### src/rtl/reg_dump_tx.sv
// Streams every register of a register file out of a UART (8N1), MSB byte first.
// Optional REG_DUMP_HEADER_EN prefixes each register with a byte holding its index.
module reg_dump_tx #(
    parameter int DATA_WIDTH   = 32,
    parameter int ADDR_WIDTH   = 5,
    parameter int CLKS_PER_BIT = 434
) (
    input  logic                  clk,
    input  logic                  reset,
    input  logic                  start,
    output logic [ADDR_WIDTH-1:0] rd_addr,
    input  logic [DATA_WIDTH-1:0] rd_data,
    output logic                  tx,
    output logic                  busy,
    output logic                  done
);

    // state     | meaning
    // IDLE      | line idle, waiting for start
    // LOAD      | capture rd_data into the shift register
    // START_BIT | start bit (0) of the current byte
    // DATA_BITS | eight data bits, LSB first
    // STOP_BIT  | stop bit (1); picks next byte, next register or finishes
    typedef enum logic [2:0] {
        IDLE      = 3'd0,
        LOAD      = 3'd1,
        START_BIT = 3'd2,
        DATA_BITS = 3'd3,
        STOP_BIT  = 3'd4
    } state_t;

    localparam int DATA_BYTES = DATA_WIDTH / 8;
`ifdef REG_DUMP_HEADER_EN
    localparam bit HDR_EN      = 1'b1;
    localparam int FRAME_BYTES = DATA_BYTES + 1;
`else
    localparam bit HDR_EN      = 1'b0;
    localparam int FRAME_BYTES = DATA_BYTES;
`endif
    localparam int BAUD_W = (CLKS_PER_BIT > 1) ? $clog2(CLKS_PER_BIT) : 1;
    localparam int BYTE_W = $clog2(FRAME_BYTES + 1);

    localparam logic [BAUD_W-1:0]     BAUD_LAST = BAUD_W'(CLKS_PER_BIT - 1);
    localparam logic [BYTE_W-1:0]     BYTE_LAST = BYTE_W'(FRAME_BYTES - 1);
    localparam logic [ADDR_WIDTH-1:0] ADDR_LAST = '1;

    state_t                  state_q, state_d;
    logic [BAUD_W-1:0]       baud_q, baud_d;
    logic [2:0]              bit_q, bit_d;
    logic [BYTE_W-1:0]       byte_q, byte_d;
    logic [DATA_WIDTH-1:0]   shift_q, shift_d;
    logic [ADDR_WIDTH-1:0]   addr_q, addr_d;
    logic                    busy_q, busy_d;
    logic                    fin_q, fin_d;
    logic                    done_q, done_d;
    logic                    tx_q, tx_d;

    logic                    bit_end;
    logic                    hdr_slot;
    logic [7:0]              cur_byte;

    assign bit_end  = (baud_q == BAUD_LAST);
    assign hdr_slot = HDR_EN && (byte_q == '0);

    always_comb begin
        cur_byte = shift_q[DATA_WIDTH-1 -: 8];
        if (hdr_slot) begin
            cur_byte = 8'(addr_q);
        end
    end

    always_ff @(posedge clk or negedge reset) begin
        if (!reset) begin
            state_q <= IDLE;
            baud_q  <= '0;
            bit_q   <= '0;
            byte_q  <= '0;
            shift_q <= '0;
            addr_q  <= '0;
            busy_q  <= 1'b0;
            fin_q   <= 1'b0;
            done_q  <= 1'b0;
            tx_q    <= 1'b1;
        end else begin
            state_q <= state_d;
            baud_q  <= baud_d;
            bit_q   <= bit_d;
            byte_q  <= byte_d;
            shift_q <= shift_d;
            addr_q  <= addr_d;
            busy_q  <= busy_d;
            fin_q   <= fin_d;
            done_q  <= done_d;
            tx_q    <= tx_d;
        end
    end

    always_comb begin
        state_d = state_q;
        baud_d  = baud_q;
        bit_d   = bit_q;
        byte_d  = byte_q;
        shift_d = shift_q;
        addr_d  = addr_q;
        busy_d  = busy_q;
        fin_d   = 1'b0;
        done_d  = fin_q;

        case (state_q)
            IDLE: begin
                baud_d = '0;
                bit_d  = '0;
                byte_d = '0;
                // Blocked while the finish/done pulse is still in flight.
                if (start && !fin_q && !done_q) begin
                    addr_d  = '0;
                    busy_d  = 1'b1;
                    state_d = LOAD;
                end
            end
            LOAD: begin
                shift_d = rd_data;
                byte_d  = '0;
                bit_d   = '0;
                baud_d  = '0;
                state_d = START_BIT;
            end
            START_BIT: begin
                if (bit_end) begin
                    baud_d  = '0;
                    bit_d   = '0;
                    state_d = DATA_BITS;
                end else begin
                    baud_d = baud_q + BAUD_W'(1);
                end
            end
            DATA_BITS: begin
                if (bit_end) begin
                    baud_d = '0;
                    if (bit_q == 3'd7) begin
                        state_d = STOP_BIT;
                    end else begin
                        bit_d = bit_q + 3'd1;
                    end
                end else begin
                    baud_d = baud_q + BAUD_W'(1);
                end
            end
            STOP_BIT: begin
                if (bit_end) begin
                    baud_d = '0;
                    bit_d  = '0;
                    if (byte_q == BYTE_LAST) begin
                        byte_d = '0;
                        if (addr_q == ADDR_LAST) begin
                            addr_d  = '0;
                            fin_d   = 1'b1;
                            state_d = IDLE;
                        end else begin
                            addr_d  = addr_q + ADDR_WIDTH'(1);
                            state_d = LOAD;
                        end
                    end else begin
                        if (!hdr_slot) begin
                            shift_d = shift_q << 8;
                        end
                        byte_d  = byte_q + BYTE_W'(1);
                        state_d = START_BIT;
                    end
                end else begin
                    baud_d = baud_q + BAUD_W'(1);
                end
            end
            default: begin
                state_d = IDLE;
            end
        endcase

        if (fin_q) begin
            busy_d = 1'b0;
        end
    end

    // The line lags the FSM by one cycle, so tx mirrors the previous state.
    always_comb begin
        tx_d = 1'b1;
        case (state_q)
            START_BIT: tx_d = 1'b0;
            DATA_BITS: tx_d = cur_byte[bit_q];
            default:   tx_d = 1'b1;
        endcase
    end

    assign rd_addr = addr_q;
    assign tx      = tx_q;
    assign busy    = busy_q;
    assign done    = done_q;

endmodule

### config.mk
export PLATFORM = asap7
export DESIGN_NAME = reg_dump_tx
export DESIGN_NICKNAME = d
export VERILOG_FILES = /design/src/rtl/reg_dump_tx.sv
export SDC_FILE = /design/constraint.sdc
export NUM_CORES = 1
export LEC_CHECK = 0
export CAP_MARGIN = 20
export CORE_ASPECT_RATIO = 1.25
export CORE_MARGIN = 1.2
export CORE_UTILIZATION = 57
export CORNER = TC
export CTS_CLUSTER_SIZE = 28
export DETAILED_ROUTE_END_ITERATION = 16
export DONT_BUFFER_PORTS = 1
export GPL_TIMING_DRIVEN = 1
export PLACE_DENSITY = 0.75
export SLEW_MARGIN = 5
export SYNTH_ARGS = -nofsm -noshare
export SYNTH_HDL_FRONTEND = slang
export SYNTH_SLANG_ARGS = --single-unit
### constraint.sdc
# times in ps, capacitances in fF
create_clock -name clk -period 260 [get_ports clk]
set_input_delay 0 -clock clk [delete_from_list [all_inputs] [get_ports clk]]
set_output_delay 0 -clock clk [all_outputs]
set_load 0.5 [all_outputs]
==> impl_summary.txt, run 1 <==
----------------------------------------------------
[Yosys]
  Dominant cells by area after synthesis ... DFFASRHQNx1_ASAP7_75t_R (46%), AO21x1_ASAP7_75t_R (6.9%), NAND2x1_ASAP7_75t_R (6.7%)
  Netlist cell types ... 34
  Area share of fa/ha/maj cells after synthesis ... 0
  Synth top area share ... 0.463
  Average instance area after synthesis ... ~0.14 sq um
  Area fraction in and, or, nand and nor cells after synthesis ... 0.231
  Post-synthesis xor/xnor area fraction ... 0.00995
  Portion of the post-synthesis area used by sequential elements ... 0.463
  Cell Area, Synth ... around 48 sq um
  Syn. warnings ... 1
  Top_reg_cell synth ... DFFASRHQNx1_ASAP7_75t_R
  Combinational family with the most area after synthesis ... simple AND/OR/NAND/NOR gates
  Synthesis-stage register bit count ... 59
  Count of mapped cells out of synthesis ... 337
  Post-synth ARST share ... 1.00
  Fraction of the mapped netlist area in compound gates ... 0.220
  Library cell with the largest summed area after synthesis ... DFFASRHQNx1_ASAP7_75t_R

[Worst hold path]
  Hold Path Class ... in2reg

[Critical path]
  Startpoint type of the worst setup path ... flop
  Largest stage delay on the critical path ... about 67 ps
  Worst path cell trace ... BUFx3 -> NAND3x1 -> OR5x1 -> AO22x2 -> BUFx6f -> NAND2x1 -> OA21x2
  Required time of the worst setup path ... approximately 310 ps
  Critical Setup Path Class ... reg2reg
  Cell with the largest stage delay on the worst path ... DFFASRHQNx1_ASAP7_75t_R
  Kind of end point of the critical path ... flop
  Critical path data arrival time ... around 330 ps
  Crit path max fanout ... 20

[Cells and area]
  Post-Layout Cell Count ... roughly 630
  Count of inserted antenna diode cells ... 0
  Area Growth Syn to Fin ... 38.6%
  Final core area utilization ... 0.822
  Count of nets after finishing ... 585
  Share of final-layout standard cells stronger than drive strength 1 ... 0.467

[GRT]
  First-pass GRT wire length ... approximately 1700 um
  Via count of the first global-routing pass ... about 3.7k
  Total global-route track usage ... 0.101
  Pin count of the biggest net entering global routing ... 60
  Total gr overflow ... 0

[Pwr]
  Clock network fraction of total power ... 0.173
  Share of power burned in combinational logic ... 0.450
  Share of total power in sequential cells ... 0.377
  Switching Fraction ... 0.354
  Maximum vdd ir drop ... roughly 5400 uV
  Power density over cell area ... 17400 nW/um^2
  Internal power ... around 750 uW
  Net Sw Power ... approximately 410 uW
  Standby leakage power ... around 54 nW
  Overall Power ... 1.17 mW

[Detailed routing]
  Vias after detailed routing ... around 4.0k
  Average detailed-routed wire length per instance ... ~1.8 um
  Average via count per standard cell ... between 6 and 7
  DRC violations left ... 0
  Count of TritonRoute iterations in the first routing pass ... 4
  M4 wire len ... approximately 84 um
  Post-detailed-route count of antenna-violating nets ... 0
  DRT Wirelength ... about 1100 um
  Violation count after the first detailed-route iteration ... 74
  Wire length the detailed router placed on M2 ... ~360 um
  Wire length on M3 ... between 600 and 700 um

[Clock tree]
  CTS buffer count ... 9
  Clock sink count ... 59
  Clock latency on the worst-skew pair ... approximately 63 ps
  CTS H-Tree Depth ... 3
  Clock Pin Slew Worst Setup and Hold Paths ... approximately 32 ps
  Root Buffer ... BUFx2_ASAP7_75t_R
  Buffer depth of the longest clock path ... 2
  TritonCTS clock tree ... done

[STA]
  Period minus WS final ... 281 ps
  RSZ-0062 raised after global routing ... true
  Upper clock frequency limit ... 3.56 GHz
  Relative slew margins ... 0.747
  Final setup viols ... 43
  Number of hold-slack violations in the final timing report ... 0
  Final worst path period share ... 1.08
  Max-slew violations ... 0
  Worst-case setup margin in the final layout ... -21.2 ps
  Worst Skew ... 5.92 ps
  Transition time of the tightest slew-check pin ... about 81 ps

[Placed design]
  Cell count after placement ... 493
  Setup WS pre-CTS ... -12.6 ps
  IO Port Bufs ... 0
  Post-DP HPWL ... ~670 um
  Final estimated routing congestion in global placement ... ~0.57

[Floorplan]
  Die area ... 135 sq um
  Core Footprint ... a little over 80 sq um
  Total I/O pin count ... 43
  Number of core rows ... 37
  Die Height ... 12.7 um
  Initial cell density of the core ... 0.593
  Die X ... around 11 um

[Status]
  Failing checks ... negative setup slack
  Status ... complete, but fails checks

[Job]
  Max-capacitance violation count ... 0

----------------------------------------------------
-- synth_stat cells (2+ instances only) --
library cell,count
NOR2x1_ASAP7_75t_R,24
NAND2x1_ASAP7_75t_R,37
BUFx2_ASAP7_75t_R,8
OR4x1_ASAP7_75t_R,3
DFFASRHQNx1_ASAP7_75t_R,59
BUFx3_ASAP7_75t_R,2
AOI22x1_ASAP7_75t_R,2
BUFx12f_ASAP7_75t_R,2
AND5x1_ASAP7_75t_R,3
BUFx6f_ASAP7_75t_R,5
NAND2x2_ASAP7_75t_R,2
AO32x1_ASAP7_75t_R,3
AND3x1_ASAP7_75t_R,8
XOR2x2_ASAP7_75t_R,2
OR5x1_ASAP7_75t_R,5
OR3x1_ASAP7_75t_R,12
AOI21x1_ASAP7_75t_R,3
AO21x1_ASAP7_75t_R,38
AND4x1_ASAP7_75t_R,2
OR2x2_ASAP7_75t_R,9
INVx1_ASAP7_75t_R,35
OA21x2_ASAP7_75t_R,26
AND2x2_ASAP7_75t_R,14
AO22x2_ASAP7_75t_R,7
AO22x1_ASAP7_75t_R,3
OAI21x1_ASAP7_75t_R,8
OA211x2_ASAP7_75t_R,8
-- cells by family after synthesis --
family	after synthesis
compound gates	100
xor+xnor	3
other cells	1
flops	59
buf+inv	53
simple gates	121
-- cell usage in the layout (no fill, tap or decap), drive strengths merged, types with 9 or more instances in the layout --
master	synthesis	final
BUF	18	176
DFFASRHQN	59	59
TIEHI	1	59
NAND2	39	39
AO21	38	38
INV	35	37
OA21	26	26
NOR2	24	24
AND2	14	14
OR3	12	12
AO22	10	10
OR2	9	9
-- stage by stage --
stage / setup TNS [ps] / hold slack, ps / instance area, sq um
after floorplan: -758 / -26.7 / 51.4
after global placement: -147 / -19.7 / 55.6
after detailed placement: -193 / -19.9 / 55.6
after CTS: -391 / -13.9 / 65.8
after global routing: -577 / -0.755 / 67.0
final: -446 / 5.59 / 67.0
-- final timing paths --
kind	from	endpoint	slack (ps)	cells after the start
max in group asynchronous	reset	tx	199	5
setup / recovery	baud_q[1]	shift_q[9]	-21	7
hold reg to reg	busy	busy	56	1
setup reg to reg	baud_q[1]	shift_q[9]	-21	7
hold / removal	rd_data[11]	shift_q[11]	6	5
min in group asynchronous	reset	shift_q[30]	9	5
-- sequential cells by signal (all words and copies together), names as in the netlist --
signal and cells:
done_d 1, state_q 3, shift_q 32, rd_addr 5, busy 1, tx 1
done 1, baud_q 9, byte_q 3, bit_q 3
-- power by group through the flow --
stage               clock (mW)  combinational (mW)  sequential (mW)
global route             0.212               0.543            0.445
finish                   0.202               0.524            0.440
floorplan                    0               0.401            0.434
CTS                      0.203               0.494            0.439
detailed placement           0               0.442            0.447
global placement             0               0.436            0.446
-- critical path: cells and delay by family (launching register included) --
family                 cells  cell delay (ps)
flip-flops                 1               67
AND/OR/NAND/NOR            3               78
buffers and inverters      2               53
AO/OA/AOI/OAI              2               63
-- area by class of cell --
cell class / instances / area [sq um]
tie: 59 / 2.58
clock buffer: 14 / 1.52
timing repair buffer: 162 / 13.7
tap: 74 / 2.16
sequential: 59 / 22.4
inverter: 35 / 1.56
fill: 346 / 14.5
clock inverter: 2 / 0.160
multi-input combinational: 224 / 22.9
-- what timing repair did --
action	in CTS	in global routing
pin swaps	10	13
endpoints found under the hold margin	97	4
gates cloned	0	0
setup endpoints to repair	39	47
setup buffers	5	7
hold buffers	104	4
-- metal layers --
metal / track usage / share of wire
M2: 0.201 / 0.32
M3: 0.223 / 0.56
M4: 0.0254 / 0.076
M5: 0.0397 / 0.040
M6: 0 / 0
M7: 0 / 0
No activity file was read; power rests on OpenSTA's default activity.
==> run 2: changes to the inputs <==
- CORE_UTILIZATION: 57 -> 65
- PLACE_DENSITY: 0.75 -> 0.81
- clock period: 260 -> 325 ps (I/O delays scaled with it)
==> run 2 against run 1 <==
  * The run now ends clean
  * Sequential share of layout area increased by 3.2 points
  * Clock skew down 0.95 ps
  * Combinational power decreased by 30%
  * Cell area fell by 8.7%
  * Largest cell class is now flip-flops and latches
  * Setup slack gained 25 ps
  * Die area is 9.8% lower
  * Wire length is 1.8% lower
  * Utilization increased by 2.2 points
  * First-iteration DRC count is 26% higher
  * Total power fell by 26%
  * Critical path type unchanged
==> impl_summary.txt, run 2 (same netlist as run 1, synthesis figures left out) <==
----------------------------------------------------
[Pwr]
  Standby leakage power ... 43.3 nW
  Power density over cell area ... 14100 nW/um^2
  Maximum vdd ir drop ... 5560 uV

[STA]
  Period minus WS final ... approximately 320 ps
  Upper clock frequency limit ... 3.12 GHz
  Relative slew margins ... 0.198
  Final setup viols ... 0
  Transition time of the tightest slew-check pin ... around 260 ps
  Worst Skew ... approximately 5.0 ps
  Max-slew violations ... 0
  Final worst path period share ... 0.987
  Number of hold-slack violations in the final timing report ... 0

[Clock tree]
  Clock Pin Slew Worst Setup and Hold Paths ... around 32 ps
  CTS buffer count ... 9
  Clock latency on the worst-skew pair ... around 62 ps
  TritonCTS clock tree ... done
  Clock sink count ... 59
  CTS H-Tree Depth ... 3
  Root Buffer ... BUFx2_ASAP7_75t_R
  Buffer depth of the longest clock path ... 2

[Cells and area]
  Number of flip-flops in the largest register ... 32
  Area Growth Syn to Fin ... 26.6%
  Largest reg by FF count ... shift_q
  Leading cell types in the layout, fill and taps excluded ... BUFx2_ASAP7_75t_R (111), DFFASRHQNx1_ASAP7_75t_R (59), TIEHIx1_ASAP7_75t_R (59), AO21x1_ASAP7_75t_R (38), NAND2x1_ASAP7_75t_R (37)
  Count of nets after finishing ... 540
  Count of filler cells inserted in the layout ... between 200 and 300
  Count of inserted antenna diode cells ... 0
  Final core area utilization ... 0.844
  Post-Layout Cell Count ... just under 600
  Commonest non-fill, non-tap cell in the layout ... BUFx2_ASAP7_75t_R
  Share of final-layout standard cells stronger than drive strength 1 ... 0.398

[Detailed routing]
  Violation count after the first detailed-route iteration ... between 90 and 100
  Vias after detailed routing ... 3810
  Count of TritonRoute iterations in the first routing pass ... 4
  DRT Wirelength ... between 1000 and 1500 um
  Average via count per standard cell ... 6.57
  DRC violations left ... 0
  Wire length on M3 ... 597 um
  Average detailed-routed wire length per instance ... 1.87 um
  M4 wire len ... around 110 um
  Post-detailed-route count of antenna-violating nets ... 0
  Wire length the detailed router placed on M2 ... ~320 um
  Max layer used ... M5

[Job]
  Max-capacitance violation count ... 0

[Critical path]
  Kind of end point of the critical path ... flop
  Startpoint type of the worst setup path ... flop
  Worst r2r src ... baud_q[8]
  Crit path max fanout ... between 50 and 60
  Critical path data arrival time ... between 300 and 400 ps
  Required time of the worst setup path ... 370 ps
  Critical Setup Path Class ... reg2reg
  Worst flop-to-flop path endpoint ... shift_q[27]
  Internal reg-to-reg setup slack ... between 4 and 5 ps
  Worst Reg2Reg Path Length in Cells ... 6

[GRT]
  First-pass GRT wire length ... about 1700 um
  Total global-route track usage ... 0.112
  Via count of the first global-routing pass ... between 3k and 4k
  Total gr overflow ... 0
  Pin count of the biggest net entering global routing ... 60

[Floorplan]
  Die Height ... approximately 12 um
  Initial cell density of the core ... 0.667
  Core Footprint ... 72.5 sq um
  Number of core rows ... 35
  Die X ... a little over 10 um
  Total I/O pin count ... 43
  Die area ... 122 sq um

[Placed design]
  Post-DP HPWL ... 615 um
  Cell count after placement ... ~460
  Final estimated routing congestion in global placement ... approximately 0.54
  IO Port Bufs ... 0

[Worst hold path]
  Hold Path Class ... in2async

[Status]
  Status ... finished clean

----------------------------------------------------
-- run 2: cell types whose count changed in the layout (fill, tap and decap cells not counted), sizes merged --
cell  before  now
BUF      176  130
INV       37   38
-- run 2: routing by layer --
metal,up-vias,global-route usage
M3,304,0.246
M7,-,0
M6,0,0
M4,49,0.0214
M2,2036,0.223
M5,0,0.0539
M1,1421,-
-- run 2: critical path: stages, from the launching register on --
cell and delay (ps):
DFFASRHQNx1_ASAP7_75t_R 75, OR2x2_ASAP7_75t_R 30, OR5x1_ASAP7_75t_R 64, AO22x2_ASAP7_75t_R 35, BUFx6f_ASAP7_75t_R 40, NAND2x1_ASAP7_75t_R 24
OA21x2_ASAP7_75t_R 25
-- run 2: cell type report --
type | count | area [sq um] | area share
inverters | 35 | 1.53 | 0.0250
clock inverters | 3 | 0.233 | 0.00381
flip-flops and latches | 59 | 22.4 | 0.366
tie cells | 59 | 2.58 | 0.0422
multi-input cells | 224 | 22.3 | 0.364
repair buffers | 117 | 8.88 | 0.145
well taps | 70 | 2.04 | 0.0334
clock buffers | 13 | 1.28 | 0.0210
-- run 2: where the power goes --
group	leakage, nW	internal [mW]	switching (mW)
Clock	1.72	0.0677	0.0796
Sequential	9.98	0.290	0.0601
Combinational	31.6	0.189	0.177
-- run 2: timing repair --
item	in CTS	in global routing
hold buffers	101	0
setup buffers	0	5
hold endpoints to repair	94	0
setup endpoints to repair	0	27
resized for setup	0	0
-- run 2: metrics by stage --
step                      hold WS (ps)  setup TNS, ps  cell area, sq um  power, mW  setup slack [ps]
after detailed placement         -20.3              0              51.9      0.653              15.5
after global placement           -20.1              0              51.9      0.648              19.6
after global routing            0.0830         -0.486              61.2      0.888            -0.303
after CTS                        0.502              0              60.7      0.838              7.41
final                            0.949              0              61.2      0.863              4.13
after floorplan                  -26.7              0              50.9      0.649              38.2
-- run 2: worst max-delay path by stage --
stage / end / slack, ps / start / cells after the start
after CTS: shift_q[14] / 7 / state_q[0] / 7
final: shift_q[27] / 4 / baud_q[8] / 6
after global routing: shift_q[2] / -0.3 / baud_q[8] / 6
after detailed placement: shift_q[27] / 16 / baud_q[3] / 6
after floorplan: shift_q[28] / 38 / baud_q[4] / 6
after global placement: shift_q[26] / 20 / baud_q[3] / 6
==> run 3: changes to the inputs <==
- CORE_UTILIZATION: 65 -> 60
- PLACE_DENSITY: 0.81 -> 0.75
==> run 3 against run 2 <==
  * Global-route usage decreased by 1.3 points
  * Clock-buffer cell count unchanged
  * Worst hold slack improved by 0.44 ps
  * Clock power decreased by 4%
  * Critical path depth increased by 2
  * Sequential share of layout area decreased by 0.31 points
  * Non-clock buffer count increased by 5
  * Utilization decreased by 4.5 points
  * Register-to-register slack improved by 5 ps
  * Maximum frequency increased by 1.7%
  * Die area increased by 6.5%
  * Largest power group unchanged
==> impl_summary.txt, run 3 (same netlist as run 1, synthesis figures left out) <==
----------------------------------------------------
[Detailed routing]
  Average detailed-routed wire length per instance ... 1.71 um
  Wire length on M3 ... between 500 and 600 um
  Post-detailed-route count of antenna-violating nets ... 0
  Count of TritonRoute iterations in the first routing pass ... 3
  DRT Wirelength ... about 1000 um
  M4 wire len ... 91 um
  Violation count after the first detailed-route iteration ... 65
  Average via count per standard cell ... 6.43
  Wire length the detailed router placed on M2 ... ~320 um
  DRC violations left ... 0
  Vias after detailed routing ... around 3.8k

[Critical path]
  Cell with the largest stage delay on the worst path ... DFFASRHQNx1_ASAP7_75t_R
  Worst path cell trace ... NAND2x2 -> OR2x2 -> BUFx6f -> NOR2x1 -> AO21x1 -> BUFx2 -> OA21x2 -> BUFx2
  Kind of end point of the critical path ... flop
  Required time of the worst setup path ... roughly 380 ps
  Most used cell along the critical path ... BUFx2_ASAP7_75t_R
  Critical Setup Path Class ... reg2reg
  Crit path max fanout ... 31
  Largest stage delay on the critical path ... 81 ps
  Critical path data arrival time ... 372 ps
  Worst Reg2Reg Path Length in Cells ... 8
  Startpoint type of the worst setup path ... flop

[Status]
  Status ... finished clean

[Clock tree]
  CTS buffer count ... 9
  CTS H-Tree Depth ... 3
  TritonCTS clock tree ... done
  Clock sink count ... just under 60
  Clock latency on the worst-skew pair ... 62 ps
  Root Buffer ... BUFx2_ASAP7_75t_R
  Post-cts resize count ... 0
  Buffer depth of the longest clock path ... 2
  Clock Pin Slew Worst Setup and Hold Paths ... 33 ps

[Cells and area]
  Count of inserted antenna diode cells ... 0
  Number of flip-flops in the largest register ... 32
  Commonest non-fill, non-tap cell in the layout ... BUFx2_ASAP7_75t_R
  Final core area utilization ... 0.800
  Leading cell types in the layout, fill and taps excluded ... BUFx2_ASAP7_75t_R (112), DFFASRHQNx1_ASAP7_75t_R (59), TIEHIx1_ASAP7_75t_R (59), AO21x1_ASAP7_75t_R (38), NAND2x1_ASAP7_75t_R (37)
  Count of nets after finishing ... about 550
  Largest reg by FF count ... shift_q
  Area Growth Syn to Fin ... 27.7%
  Share of final-layout standard cells stronger than drive strength 1 ... 0.404

[Floorplan]
  Die Height ... 12.4 um
  Core Footprint ... approximately 77 sq um
  Number of core rows ... 36
  Total I/O pin count ... 43
  Die X ... roughly 10 um
  Initial cell density of the core ... 0.626
  Die area ... approximately 130 sq um

[STA]
  Worst Skew ... 6.42 ps
  Relative slew margins ... 0.215
  Worst-case setup margin in the final layout ... 9.50 ps
  Final worst path period share ... 0.971
  Transition time of the tightest slew-check pin ... between 200 and 300 ps
  Period minus WS final ... ~320 ps
  Max-slew violations ... 0
  Number of hold-slack violations in the final timing report ... 0
  Upper clock frequency limit ... ~3.2 GHz
  Setup TNS ... 0 ps
  RSZ-0062 raised after global routing ... false
  Final setup viols ... 0

[Placed design]
  Final estimated routing congestion in global placement ... 0.572
  IO Port Bufs ... 0
  Setup WS pre-CTS ... 27.4 ps
  Post-DP HPWL ... about 610 um

[Pwr]
  Standby leakage power ... ~45 nW
  Maximum vdd ir drop ... about 4200 uV
  Power density over cell area ... between 10000 and 15000 nW/um^2

[GRT]
  Via count of the first global-routing pass ... 3558
  Total gr overflow ... 0
  Total global-route track usage ... 0.0988
  First-pass GRT wire length ... 1650 um
  Pin count of the biggest net entering global routing ... 60

[Worst hold path]
  Hold Path Class ... in2async

[Job]
  Max-capacitance violation count ... 0

----------------------------------------------------
-- run 3: cell types whose count changed in the layout (fill, tap and decap cells not counted) --
cell / delta
BUFx8_ASAP7_75t_R: -1
BUFx3_ASAP7_75t_R: +3
INVx3_ASAP7_75t_R: -1
BUFx6f_ASAP7_75t_R: +2
INVx4_ASAP7_75t_R: +1
BUFx2_ASAP7_75t_R: +1
-- run 3: final timing paths --
path / start / end / slack (ps)
worst max-delay path: state_q[0] / shift_q[24] / 10
worst min register to register: busy / busy / 57
max in group asynchronous: reset / tx / 225
min in group clk: start / state_q[2] / 5
worst max register to register: state_q[0] / shift_q[24] / 10
worst min-delay path: reset / shift_q[26] / 1
-- run 3: report_power, final --
part / internal (mW) / leakage (nW) / total, mW / switching, mW
Combinational: 0.222 / 33.0 / 0.403 / 0.182
Clock: 0.0607 / 1.58 / 0.141 / 0.0806
Sequential: 0.290 / 9.98 / 0.352 / 0.0614
-- run 3: what timing repair did --
action,CTS,global route
setup endpoints to repair,0,17
setup buffers,0,5
hold buffers,101,0
hold endpoints to repair,94,0
-- run 3: critical path: cells and delay by family, from the launching register on --
kind            cells  cell delay [ps]
compound gates      2               47
buf+inv             3               81
flops               1               81
simple gates        3               95
-- run 3: cell type report --
cell class                      count  area [sq um]
Clock inverter                      3         0.248
Tie cell                           59          2.58
Fill cell                         361          15.5
Inverter                           35          1.53
Multi-Input combinational cell    224          22.3
Tap cell                           72          2.10
Sequential cell                    59          22.4
Clock buffer                       13          1.18
Timing Repair Buffer              122          9.43
-- run 3: metal layers --
layer	GRT usage	up-vias	share of wire
M3	0.224	243	0.55
M6	0	0	0
M7	0	-	0
M4	0.0312	37	0.091
M1	-	1431	-
M5	0.0292	2	0.034
M2	0.196	2059	0.32
-- run 3: metrics by stage --
step / cells / instance area (sq um) / power, mW / hold WS (ps)
after detailed placement: 465 / 52.4 / 0.660 / -20.3
after CTS: 582 / 61.2 / 0.875 / 3.32
after floorplan: 395 / 50.9 / 0.649 / -26.7
final: 587 / 61.7 / 0.896 / 1.39
after global placement: 465 / 52.4 / 0.655 / -21.1
after global routing: 587 / 61.7 / 0.926 / 1.18
